<file path="src/rtl/fetch_queue_6502.sv">
// fetch_queue_6502: prefetching byte queue that assembles 1-3 byte 6502 instructions for decode.
// Optional RESET_VECTOR_EN: take the start PC from the reset vector at 0xFFFC/0xFFFD instead of RESET_PC.
module fetch_queue_6502 #(
  parameter int                ADDR_W   = 16,
  parameter int                QDEPTH   = 8,
  parameter logic [ADDR_W-1:0] RESET_PC = 16'h0000
) (
  input  logic                    clk,
  input  logic                    rst,
  output logic                    fetch_req,
  output logic [ADDR_W-1:0]       fetch_addr,
  input  logic                    fetch_gnt,
  input  logic [7:0]              fetch_data,
  input  logic                    redirect_valid,
  input  logic [ADDR_W-1:0]       redirect_pc,
  output logic                    instr_valid,
  input  logic                    instr_ready,
  output logic [7:0]              instr_opcode,
  output logic [7:0]              instr_op1,
  output logic [7:0]              instr_op2,
  output logic [1:0]              instr_len,
  output logic [ADDR_W-1:0]       instr_pc,
  output logic [$clog2(QDEPTH):0] q_level
);

  localparam int                PTR_W     = $clog2(QDEPTH);
  localparam int                LVL_W     = PTR_W + 1;
  localparam logic [LVL_W-1:0]  DEPTH_LVL = LVL_W'(QDEPTH);
  localparam logic [ADDR_W-1:0] VEC_ADDR  = {{(ADDR_W-2){1'b1}}, 2'b00};

  typedef enum logic [1:0] {
    VEC_LO = 2'd0,
    VEC_HI = 2'd1,
    RUN    = 2'd2
  } state_t;

  logic [7:0]        queue_mem [QDEPTH];
  logic [PTR_W-1:0]  rd_ptr_r;
  logic [PTR_W-1:0]  wr_ptr_r;
  logic [LVL_W-1:0]  level_r;
  logic [ADDR_W-1:0] fetch_pc_r;
  logic [ADDR_W-1:0] head_pc_r;
  logic              inflight_r;
  logic [7:0]        vec_lo_r;
  state_t            state_r;

  logic [7:0] head_byte_s;
  logic [7:0] byte1_s;
  logic [7:0] byte2_s;
  logic [1:0] head_len_s;
  logic [1:0] pop_len_s;
  logic       run_s;
  logic       redirect_s;
  logic       push_s;
  logic       grant_s;

  function automatic logic [1:0] decode_len(input logic [7:0] op);
    logic [1:0] len;
    if (op[3:0] == 4'h8 || op[3:0] == 4'hA || op == 8'h40 || op == 8'h60) begin
      len = 2'd1;
    end else if (op[3:2] == 2'b11 || op == 8'h20 || op[4:0] == 5'b11001) begin
      len = 2'd3;
    end else begin
      len = 2'd2;
    end
    return len;
  endfunction

  assign fetch_addr = fetch_pc_r;
  assign q_level    = level_r;

  // Head decode, decode-side handshake and bus request.
  always_comb begin
    head_byte_s = queue_mem[rd_ptr_r];
    byte1_s     = queue_mem[rd_ptr_r + PTR_W'(1)];
    byte2_s     = queue_mem[rd_ptr_r + PTR_W'(2)];
    head_len_s  = decode_len(head_byte_s);
    run_s       = (state_r == RUN);
    redirect_s  = run_s && redirect_valid;
    instr_valid = run_s && !redirect_valid && !rst && (level_r >= LVL_W'(head_len_s));
    if (instr_valid) begin
      instr_opcode = head_byte_s;
      instr_op1    = (head_len_s >= 2'd2) ? byte1_s : 8'h00;
      instr_op2    = (head_len_s == 2'd3) ? byte2_s : 8'h00;
      instr_len    = head_len_s;
      instr_pc     = head_pc_r;
    end else begin
      instr_opcode = 8'h00;
      instr_op1    = 8'h00;
      instr_op2    = 8'h00;
      instr_len    = 2'd0;
      instr_pc     = {ADDR_W{1'b0}};
    end
    pop_len_s = (instr_valid && instr_ready) ? head_len_s : 2'd0;
    push_s    = run_s && inflight_r && !redirect_valid;
    // Vector fetches are strictly one at a time; the queue is not involved.
    if (rst) begin
      fetch_req = 1'b0;
    end else if (run_s) begin
      fetch_req = !redirect_valid && ((level_r + LVL_W'(inflight_r)) < DEPTH_LVL);
    end else begin
      fetch_req = !inflight_r;
    end
    grant_s = fetch_req && fetch_gnt;
  end

  // Queue, pointers, PCs and the reset-vector sequencer.
  always_ff @(posedge clk) begin
    if (rst) begin
      for (int i = 0; i < QDEPTH; i++) begin
        queue_mem[i] <= 8'h00;
      end
      rd_ptr_r   <= {PTR_W{1'b0}};
      wr_ptr_r   <= {PTR_W{1'b0}};
      level_r    <= {LVL_W{1'b0}};
      inflight_r <= 1'b0;
      vec_lo_r   <= 8'h00;
`ifdef RESET_VECTOR_EN
      state_r    <= VEC_LO;
      fetch_pc_r <= VEC_ADDR;
      head_pc_r  <= VEC_ADDR;
`else
      state_r    <= RUN;
      fetch_pc_r <= RESET_PC;
      head_pc_r  <= RESET_PC;
`endif
    end else if (redirect_s) begin
      // Clearing inflight drops the returning byte: it is never pushed.
      rd_ptr_r   <= {PTR_W{1'b0}};
      wr_ptr_r   <= {PTR_W{1'b0}};
      level_r    <= {LVL_W{1'b0}};
      inflight_r <= 1'b0;
      fetch_pc_r <= redirect_pc;
      head_pc_r  <= redirect_pc;
    end else begin
      inflight_r <= grant_s;
      if (grant_s) begin
        fetch_pc_r <= fetch_pc_r + ADDR_W'(1);
      end
      case (state_r)
        VEC_LO: begin
          if (inflight_r) begin
            vec_lo_r <= fetch_data;
            state_r  <= VEC_HI;
          end
        end
        VEC_HI: begin
          if (inflight_r) begin
            fetch_pc_r <= ADDR_W'({fetch_data, vec_lo_r});
            head_pc_r  <= ADDR_W'({fetch_data, vec_lo_r});
            state_r    <= RUN;
          end
        end
        RUN: begin
          if (push_s) begin
            queue_mem[wr_ptr_r] <= fetch_data;
            wr_ptr_r            <= wr_ptr_r + PTR_W'(1);
          end
          rd_ptr_r  <= rd_ptr_r + PTR_W'(pop_len_s);
          head_pc_r <= head_pc_r + ADDR_W'(pop_len_s);
          level_r   <= level_r + LVL_W'(push_s) - LVL_W'(pop_len_s);
        end
        default: begin
          state_r <= RUN;
        end
      endcase
    end
  end

endmodule

</file>
<file path="config.mk">
export PLATFORM = asap7
export DESIGN_NAME = fetch_queue_6502
export DESIGN_NICKNAME = d
export VERILOG_FILES = /design/src/rtl/fetch_queue_6502.sv
export SDC_FILE = /design/constraint.sdc
export NUM_CORES = 1
export LEC_CHECK = 0
export ABC_AREA = 1
export ABC_CLOCK_PERIOD_IN_PS = 600
export CORE_ASPECT_RATIO = 0.7
export CORE_MARGIN = 1
export CORE_UTILIZATION = 48
export CORNER = BC
export DETAILED_ROUTE_END_ITERATION = 16
export DONT_BUFFER_PORTS = 1
export PLACE_DENSITY_LB_ADDON = 0.3
export SLEW_MARGIN = 20
export SYNTH_ARGS = -nofsm -noshare
export SYNTH_HDL_FRONTEND = slang
export SYNTH_SLANG_ARGS = --single-unit
</file>
<file path="constraint.sdc">
# times in ps, capacitances in fF
create_clock -name clk -period 600 [get_ports clk]
set_input_delay 30 -clock clk [delete_from_list [all_inputs] [get_ports clk]]
set_output_delay 30 -clock clk [all_outputs]
set_load 2 [all_outputs]
</file>
==> impl_results.md, run 1 <==
* Outcome: completed
* Crit path time final at 563.8 ps
* Worst Skew at 4.023 ps
* Antenna viol nets, final at 0
* Mean Syn Cell Area at 0.1171 um^2
* Fraction of layout instances using a drive strength above 1 at 28.05%
* Main flop type after synthesis: DFFHQNx1
* Vias post-DR at 9498
* Initial Util at 49.39%
* RSZ-0062 raised after global routing: false
* Most common cell in the netlist: AO21x1
* Die Area at 309.9 um^2
* WL final at 3.028 mm
* Clock buffer count from CTS at 17
* Synth Register Bits at 120
* DRT Pass-1 Iters at 4
* 1st-iter DRT viols at 233
* Clock latency on the worst-skew pair at 63 ps
* WP data required at 649 ps
* Top cells by area, synth: DFFHQNx1 30%, AO21x1 12%, NAND2x1 7.1%, AO32x1 6.6%, OA21x2 5.6%
* CTS HTree Levels at 4
* CP most frequent cell: AND3x1
* WL/cell at 2.651 um
* Mapped Area at 116.4 um^2
* Largest net degree at the start of global routing at 52
* GR Util All Layers at 11.73%
* Worst-path maximum fanout at 32
* Clk pin slew, worst setup/hold paths at 11 ps
* Syn nets at 1027
* Via/cell ratio at 8.317
* P per Cell Area at 5837 nW/um^2
* CTS tree: built
* Cell variety after synth at 40
* FFs w/ async S/R, synth at 0%
* CP Capture Type: flop
* Final nets at 1071
* Remaining routing DRC violations at 0
* Gp weighted congestion at 0.5817
* CP startpoint kind: flop
* Final setup viols at 0
* Gr ovfl total at 0
* Core area at 235.7 um^2
* Max-slew violations at 0
* Ant diodes at 0
* Die W at 20.62 um
* Setup CP Type: reg -> reg
* Clock buffer depth at 2
* Max Clk Rate at 1774 MHz
* Synth-to-layout area growth at 7.989%
* Hold slack at 2.195 ps
* Max cap viols at 0
* HP Class: in -> reg
* CP max stage cell: DFFHQNx1
* Worst VDD drop at 1655 uV
* Ys Warns at 1
* Leak Pwr at 83.67 nW
* Std-Cell Rows at 47
* I/O pin total at 93
* First-pass GRT wire length at 4.546 mm
* CP Data Arrival Time at 613 ps
* Final hold violation count at 0
* Setup bufs post-CTS at 0
* Post-CTS Resized at 0
* Vias in the first global route at 8210
* Slew headroom at 36.19%
* Post-Syn Instances at 994
* Register area share after synthesis at 30.05%
* Post-layout util at 53.34%
* Final Cycle Share at 93.96%
* Post-synth top area cell: DFFHQNx1
* Root Driver: BUFx4
* Clock Sinks at 120
* Worst slew pin tran at 204.2 ps
* Total power at 0.0007339 W
* DP Wirelength at 2.167 mm
* I/O Buffers at 0
* Post-synth top cells: 157 x AO21x1, 143 x INVx1, 120 x DFFHQNx1
* Fillers at 1240
* Height of the die at 15.03 um
* Area share of the largest cell type after synthesis at 30.05%
* Critical Path Max Stage Delay at 41 ps
* Setup TNS at 0 ps
placed cells by master, fill, tap and decap left out, types with 17 or more instances in the layout:
| master | instances |
|---|---|
| INVx1 | 143 |
| AOI21x1 | 55 |
| BUFx2 | 84 |
| AND3x1 | 17 |
| OA21x2 | 64 |
| AO32x1 | 66 |
| OA211x2 | 28 |
| DFFHQNx1 | 120 |
| XOR2x2 | 21 |
| NOR2x1 | 47 |
| AO21x1 | 157 |
| AND2x2 | 40 |
| NAND2x1 | 94 |
stage by stage:
stage	setup slack, ps	area [um^2]	cells
6_report	36.22	125.7	1142
5_1_grt	20.15	125.7	1142
4_1_cts	47.05	125.7	1142
3_5_place_dp	48.07	114.8	1033
3_3_place_gp	56.14	114.8	1033
2_1_floorplan	73.84	116.4	994
cells by family after synthesis:
kind of cell	share of synthesized area [%]
DFF	30.05
and+or+nand+nor	18.76
buffers and inverters	10.14
AOI/OAI and AO/OA	37.17
adders and majority gates	0.7012
xor gates and xnor gates	3.181
path summary, 6_finish.rpt:
kind	from	to	slack, ps	cells past startpoint
setup / recovery	flop	head_pc_r[14]	36	25
hold / removal	redirect_pc[3]	head_pc_r[3]	2	4
setup reg to reg	flop	head_pc_r[14]	36	25
hold reg to reg	head_pc_r[10]	head_pc_r[10]	44	1
power by group:
group | internal [W] | switching [W]
clock | 0.000226 | 0.000123
combinational | 0.0000304 | 0.0000403
sequential | 0.000308 | 0.00000524
total | 0.000565 | 0.000169
critical path, delay by kind of cell, from the launching register on:
family                     cells  cell delay [ps]
xor gates and xnor gates       1               20
and+or+nand+nor               14              276
buffers and inverters          1               33
AOI/OAI and AO/OA              8              134
adders and majority gates      1               28
DFF                            1               41
what timing repair did:
| item | CTS | global route |
|---|---|---|
| endpoints found under the setup margin | 0 | 0 |
| hold endpoints to repair | 108 | 0 |
| hold buffers | 80 | 0 |
flip-flops by register name, indices dropped and copies added (netlist names), named ones only:
name and cells:
rd_ptr_r 3, vec_lo_r 8, wr_ptr_r 3, q_level 4, head_pc_r 16, queue_mem 64, fetch_addr 16, state_r 2
inflight_r 1
layer usage:
metal / track usage (%) / wire length, um / vias to the layer above
M1: - / - / 3497
M2: 29.94 / 1173 / 5102
M3: 20.73 / 1310 / 822
M4: 4.405 / 473 / 77
M5: 2.295 / 70 / 0
M6: 0 / 0 / 0
M7: 0 / 0 / -
cell type report:
| type | count | area [um^2] | area share (%) |
|---|---|---|---|
| Multi-Input combinational cell | 661 | 69.63 | 55.38 |
| Inverter | 149 | 6.692 | 5.322 |
| Clock buffer | 29 | 5.059 | 4.024 |
| Sequential cell | 120 | 34.99 | 27.83 |
| Timing Repair Buffer | 89 | 6.619 | 5.264 |
| Tap cell | 94 | 2.741 | 2.180 |
No activity file was read; power rests on OpenSTA's default activity.
==> inputs of run 2 (changes only) <==
Settings changed: REMOVE_ABC_BUFFERS set to 1.
==> run 2 against run 1 <==
  * Sequential power is essentially flat
  * Combinational power shrank 0.7%
  * Via count shrank 0.71%
  * Highest routed layer is now M6
  * Largest cell class unchanged
  * Sequential cell count is the same
  * Non-clock buffer count shrank 1
  * Global-route usage grew 0.73 points
  * Critical path depth is the same
  * Maximum frequency is essentially flat
  * Final area grew 0.50%
  * Clock power grew 12%
  * Register-to-register slack is essentially flat
==> impl_results.md, run 2 (synthesis gave the netlist of run 1 again) <==
* Fillers at 1276 (+2.9%)
* Die Area at 309.9 um^2 (unchanged)
* Core area at 235.7 um^2 (unchanged)
* Fin cells at 1144 (+0.18%)
* Biggest register: queue_mem
* RSZ-0062 raised after global routing: false
* Remaining routing DRC violations at 0 (unchanged)
* Final hold violation count at 0 (unchanged)
* CP max stage cell: DFFHQNx1
* Initial Util at 49.39% (unchanged)
* Setup slack at placement at 46.14 ps (-1.927 ps)
* Height of the die at 15.03 um (unchanged)
* I/O pin total at 93 (unchanged)
* Worst slew pin tran at 196.6 ps (-7.541 ps)
* P per Cell Area at 6133 nW/um^2 (+5.1%)
* Clock latency on the worst-skew pair at 65 ps (+2 ps)
* First-pass GRT wire length at 4.753 mm (+4.6%)
* Most frequent cells in the layout: 157 x AO21x1, 143 x INVx1, 120 x DFFHQNx1
* Vias post-DR at 9431 (-0.71%)
* Fraction of layout instances using a drive strength above 1 at 28.19% (+0.14 points)
* Ant diodes at 0 (unchanged)
* Gr ovfl total at 0 (unchanged)
* Clock buffer depth at 2 (unchanged)
* Leak Pwr at 84.25 nW (+0.70%)
* 1st-iter DRT viols at 209 (-10%)
* Reg area at 34.99 um^2 (unchanged)
* Most common cell after layout, fill and taps aside: AO21x1
* Final nets at 1070 (-0.093%)
* M2 WL at 1.249 mm (+6.5%)
* GR Util All Layers at 12.46% (+0.73 points)
* Max Clk Rate at 1773 MHz (about the same)
* HP Class: in -> reg
* DRT Pass-1 Iters at 4 (unchanged)
* Final Cycle Share at 93.98% (about the same)
* CTS HTree Levels at 4 (unchanged)
* Clock Sinks at 120 (unchanged)
* Via/cell ratio at 8.244 (-0.88%)
* DP Wirelength at 2.201 mm (+1.6%)
* CP most frequent cell: AND3x1
* Worst-path maximum fanout at 10 (-69%)
* Max-slew violations at 0 (unchanged)
* CP Capture Type: flop
* Post-CTS Resized at 0 (unchanged)
* Std-Cell Rows at 47 (unchanged)
* WL/cell at 2.806 um (+5.8%)
* CTS tree: built
* Clk pin slew, worst setup/hold paths at 11 ps (about the same)
* Crit path time final at 563.9 ps (+0.1074 ps)
* Post-route cell area at 126.4 um^2 (+0.50%)
* CP startpoint kind: flop
* Setup bufs post-CTS at 0 (unchanged)
* Clock buffer count from CTS at 17 (unchanged)
* Setup CP Type: reg -> reg
* M3 WL at 1.290 mm (-1.5%)
* Multi-input gate area at 69.63 um^2 (unchanged)
* I/O Buffers at 0 (unchanged)
* CP Data Arrival Time at 612 ps (about the same)
* Cts hold-fix bufs at 79 (-1.3%)
* WL final at 3.210 mm (+6.0%)
* Max reg flops at 64 (unchanged)
* Root Driver: BUFx4
* WP data required at 648 ps (about the same)
* Placed cell area at 114.7 um^2 (-0.15%)
* Outcome: completed
* Worst VDD drop at 1900 uV (+15%)
* Die W at 20.62 um (unchanged)
* Gp weighted congestion at 0.6072 (+4.4%)
* Largest net degree at the start of global routing at 53 (+1.9%)
* Critical Path Max Stage Delay at 61 ps (+20 ps)
* Antenna viol nets, final at 0 (unchanged)
* Post-layout util at 53.61% (+0.27 points)
* Vias in the first global route at 8156 (-0.66%)
* M4 WL at 568 um (+20%)
* Max cap viols at 0 (unchanged)
* Post-route setup slack at 36.11 ps (-0.1074 ps)
* Final setup viols at 0 (unchanged)
* Synth-to-layout area growth at 8.527%
* Slew headroom at 38.55% (+2.4 points)
* Placed Cells at 1031 (-0.19%)
* Hold slack at 2.985 ps (+0.7906 ps)
* Worst Skew at 6.196 ps (+2.173 ps)
-- run 2: changes by cell type in the layout (fill, tap and decap cells not counted), sizes merged --
cell and delta:
BUF -1, INV +3
-- run 2: layout make-up --
cell class | instances | area share, %
Timing Repair Buffer | 88 | 5.157
Clock inverter | 3 | 0.1731
Sequential cell | 120 | 27.69
Tap cell | 94 | 2.169
Multi-Input combinational cell | 661 | 55.11
Inverter | 149 | 5.296
Clock buffer | 29 | 4.408
-- run 2: final timing paths --
| path | startpoint | end | slack (ps) | cells past startpoint |
|---|---|---|---|---|
| worst min register to register | head_pc_r[10] | head_pc_r[10] | 43 | 1 |
| worst min-delay path | redirect_pc[9] | head_pc_r[9] | 3 | 3 |
| worst max-delay path | flop | head_pc_r[14] | 36 | 25 |
| worst max register to register | flop | head_pc_r[14] | 36 | 25 |
-- run 2: power by group --
part           leakage, nW  internal [W]  total [W]  switching (W)
sequential            19.7      0.000308   0.000314     0.00000525
combinational         59.2     0.0000298  0.0000702      0.0000403
clock                 5.40      0.000259   0.000391       0.000132
-- run 2: per-layer routing --
| metal | global-route usage (%) | up-vias | part of all wire (%) |
|---|---|---|---|
| M7 | 0 | - | 0 |
| M6 | 0 | 0 | 0.093 |
| M5 | 2.720 | 2 | 3.1 |
| M4 | 6.445 | 115 | 18 |
| M3 | 20.79 | 839 | 40 |
| M2 | 31.34 | 4976 | 39 |
| M1 | - | 3499 | - |
-- run 2: through the flow --
stage               total power, W  TNS [ps]
floorplan                0.0003679    -179.0
global placement         0.0003746         0
detailed placement       0.0003747         0
CTS                      0.0007747         0
global route             0.0007888         0
finish                   0.0007749         0
-- run 2: worst max-delay path: cells and delay by family, from the launching register on --
kind,cells,cell delay (ps)
adders and majority gates,1,27
xor gates and xnor gates,1,20
AOI/OAI and AO/OA,8,135
and+or+nand+nor,13,256
DFF,1,61
buffers and inverters,2,42
==> inputs of run 3 (changes only) <==
Settings changed: RECOVER_POWER set to 100.
==> run 3 against run 2 <==
  * Global-route usage unchanged
  * Sequential power about the same
  * Sequential cell count did not move
  * Sequential share of layout area up 0.12 points
  * Hold slack worse by 0.25 ps
  * Register-to-register slack about the same
  * Final area down 0.43%
  * Clock-buffer cell count unchanged
  * Maximum frequency decreased by 0.25%
  * Via count rose by 0.75%
  * Power hardly changed
  * Largest power group unchanged
==> impl_results.md, run 3 (synthesis gave the netlist of run 1 again) <==
* Outcome: completed
* Worst VDD drop at 1895 uV (-0.29%)
* P per Cell Area at 6161 nW/um^2 (+0.47%)
* Switching pwr at 0.0001778 W (+0.28%)
* Initial Util at 49.39% (unchanged)
* Hold slack at 2.732 ps (-0.2534 ps)
* Gr ovfl total at 0 (unchanged)
* Antenna viol nets, final at 0 (unchanged)
* Fraction of layout instances using a drive strength above 1 at 27.52% (-0.67 points)
* Critical Path Max Stage Delay at 60 ps (about the same)
* CP startpoint kind: flop
* Most common cell after layout, fill and taps aside: AO21x1
* Slew headroom at 38.52% (about the same)
* Switching Fraction at 22.94% (+0.055 points)
* Placed cell area at 114.7 um^2 (unchanged)
* Min-delay src: redirect_pc[9]
* Worst slew pin tran at 196.8 ps (+0.1067 ps)
* Most frequent cells in the layout: 157 x AO21x1, 146 x INVx1, 120 x DFFHQNx1
* Ant diodes at 0 (unchanged)
* Worst path bufs/invs at 2 (unchanged)
* CP most frequent cell: AND3x1
* Clock buffer depth at 2 (unchanged)
* Fillers at 1287 (+0.86%)
* Root Driver: BUFx4
* M2 WL at 1.263 mm (+1.1%)
* Delay-heaviest family, CP: simple AND/OR/NAND/NOR gates
* DRT Pass-1 Iters at 4 (unchanged)
* Remaining routing DRC violations at 0 (unchanged)
* Crit path time final at 565.3 ps (+1.441 ps)
* Hold Crit Endpoint: head_pc_r[9]
* Gate power share at 9.0% (about the same)
* WP data required at 649 ps (about the same)
* Biggest register: queue_mem
* Die Area at 309.9 um^2 (unchanged)
* Setup CP Type: reg -> reg
* Total power at 0.0007752 W (about the same)
* GR Util All Layers at 12.46% (unchanged)
* Gp weighted congestion at 0.6072 (unchanged)
* CP Data Arrival Time at 614 ps (+2 ps)
* Final nets at 1070 (unchanged)
* Leak Pwr at 83.67 nW (-0.70%)
* Max-slew violations at 0 (unchanged)
* Worst-path maximum fanout at 10 (unchanged)
* CTS tree: built
* CP max stage cell: DFFHQNx1
* Via/cell ratio at 8.306 (+0.75%)
* Clock latency on the worst-skew pair at 64 ps (about the same)
* Vias in the first global route at 8156 (unchanged)
* Setup TNS at 0 ps (unchanged)
* Final setup viols at 0 (unchanged)
* Final Cycle Share at 94.22% (+0.24 points)
* I/O Buffers at 0 (unchanged)
* Core area at 235.7 um^2 (unchanged)
* Clock buffer count from CTS at 17 (unchanged)
* CTS HTree Levels at 4 (unchanged)
* 1st-iter DRT viols at 203 (-2.9%)
* DP Wirelength at 2.201 mm (unchanged)
* RSZ-0062 raised after global routing: false
* Largest net degree at the start of global routing at 53 (unchanged)
* Die W at 20.62 um (unchanged)
* R2r setup slk at 35 ps (about the same)
* Post-route cell area at 125.8 um^2 (-0.43%)
* Max Clk Rate at 1769 MHz (-0.25%)
* Max reg flops at 64 (unchanged)
* CP Capture Type: flop
* M4 WL at 560 um (-1.4%)
* R2R depth at 25 (unchanged)
* Max cap viols at 0 (unchanged)
* Worst Skew at 4.751 ps (-1.445 ps)
* Clk pin slew, worst setup/hold paths at 11 ps (about the same)
* Height of the die at 15.03 um (unchanged)
* First-pass GRT wire length at 4.753 mm (unchanged)
* Crit Reg-Reg Endpoint: head_pc_r[14]
* Clk network pwr share at 50.6% (about the same)
* Sequential share of power at 40.5% (about the same)
* M3 WL at 1.303 mm (+1.0%)
* HP Class: in -> reg
* WL final at 3.225 mm (+0.47%)
* Std-Cell Rows at 47 (unchanged)
* Final hold violation count at 0 (unchanged)
* WL/cell at 2.819 um (+0.47%)
* I/O pin total at 93 (unchanged)
* Worst Hold Depth at 3 (unchanged)
* Clock Sinks at 120 (unchanged)
* Synth-to-layout area growth at 8.064%
* Post-CTS Resized at 0 (unchanged)
* Int Power at 0.0005973 W (about the same)
* Vias post-DR at 9502 (+0.75%)
==> run 3: changes by cell type in the layout (fill, tap and decap cells not counted), moves of 2 or more <==
cell | before | now
INVx3 | 5 | 3
BUFx2 | 86 | 88
BUFx3 | 7 | 5
NAND3x2 | 3 | 1
INVx1 | 143 | 146
NAND3x1 | 2 | 4
==> run 3: worst register-to-register path: stages, from the launching register on <==
cell and delay [ps]:
DFFHQNx1 60, BUFx2 35, AO21x1 22, AO21x1 16
AND2x2 15, OA21x2 20, INVx1 11, NOR2x1 10
NAND2x1 12, OAI21x1 25, OAI21x1 17, AOI21x1 16
NOR3x2 19, NAND2x2 16, OR2x2 22, FAx1 28
AND3x1 30, AND2x2 22, NAND2x1 12, NOR2x1 19
AND3x1 35, AND3x1 27, AND3x1 20, XOR2x2 20
OA21x2 17, AOI21x1 9
==> run 3: cell type report <==
cell class / count / area (um^2) / share of cell area (%)
repair buffers: 88 / 6.488 / 5.156
clock inverters: 3 / 0.2187 / 0.1738
multi-input cells: 661 / 69.20 / 54.99
clock buffers: 29 / 5.570 / 4.426
flip-flops and latches: 120 / 34.99 / 27.81
inverters: 149 / 6.619 / 5.261
well taps: 94 / 2.741 / 2.178
==> run 3: repair_timing <==
action,CTS,global route
hold endpoints to repair,106,2
setup buffers,0,0
hold buffers,79,2
==> run 3: metrics by stage <==
| stage | setup WS (ps) | cells | utilization (%) |
|---|---|---|---|
| after floorplan | -50.19 | 930 | - |
| after global placement | 54.06 | 1031 | 48.65 |
| after detailed placement | 46.14 | 1031 | 48.65 |
| after CTS | 44.01 | 1142 | 53.54 |
| after global routing | 14.47 | 1144 | 53.38 |
| final | 34.67 | 1144 | 53.38 |
==> run 3: worst max path at each step <==
stage	startpoint	to	slack (ps)	cells past startpoint
floorplan	flop	head_pc_r[14]	-50	25
global placement	flop	head_pc_r[14]	54	25
detailed placement	flop	head_pc_r[14]	46	25
CTS	flop	head_pc_r[14]	44	25
global route	flop	head_pc_r[14]	14	25
finish	flop	head_pc_r[14]	35	25
==> run 3: power groups by stage <==
stage	Combinational [W]	Sequential, W	Clock, W
2_1_floorplan	0.0000460	0.000322	0
3_3_place_gp	0.0000522	0.000322	0
3_5_place_dp	0.0000522	0.000322	0
4_1_cts	0.0000696	0.000314	0.000391
5_1_grt	0.0000726	0.000314	0.000402
6_report	0.0000697	0.000314	0.000392
==> run 3: layer usage <==
layer / GRT usage, % / share of wire, %
M5: 2.720 / 2.9
M4: 6.445 / 17
M3: 20.79 / 40
M6: 0 / 0.19
M7: 0 / 0
M2: 31.34 / 39
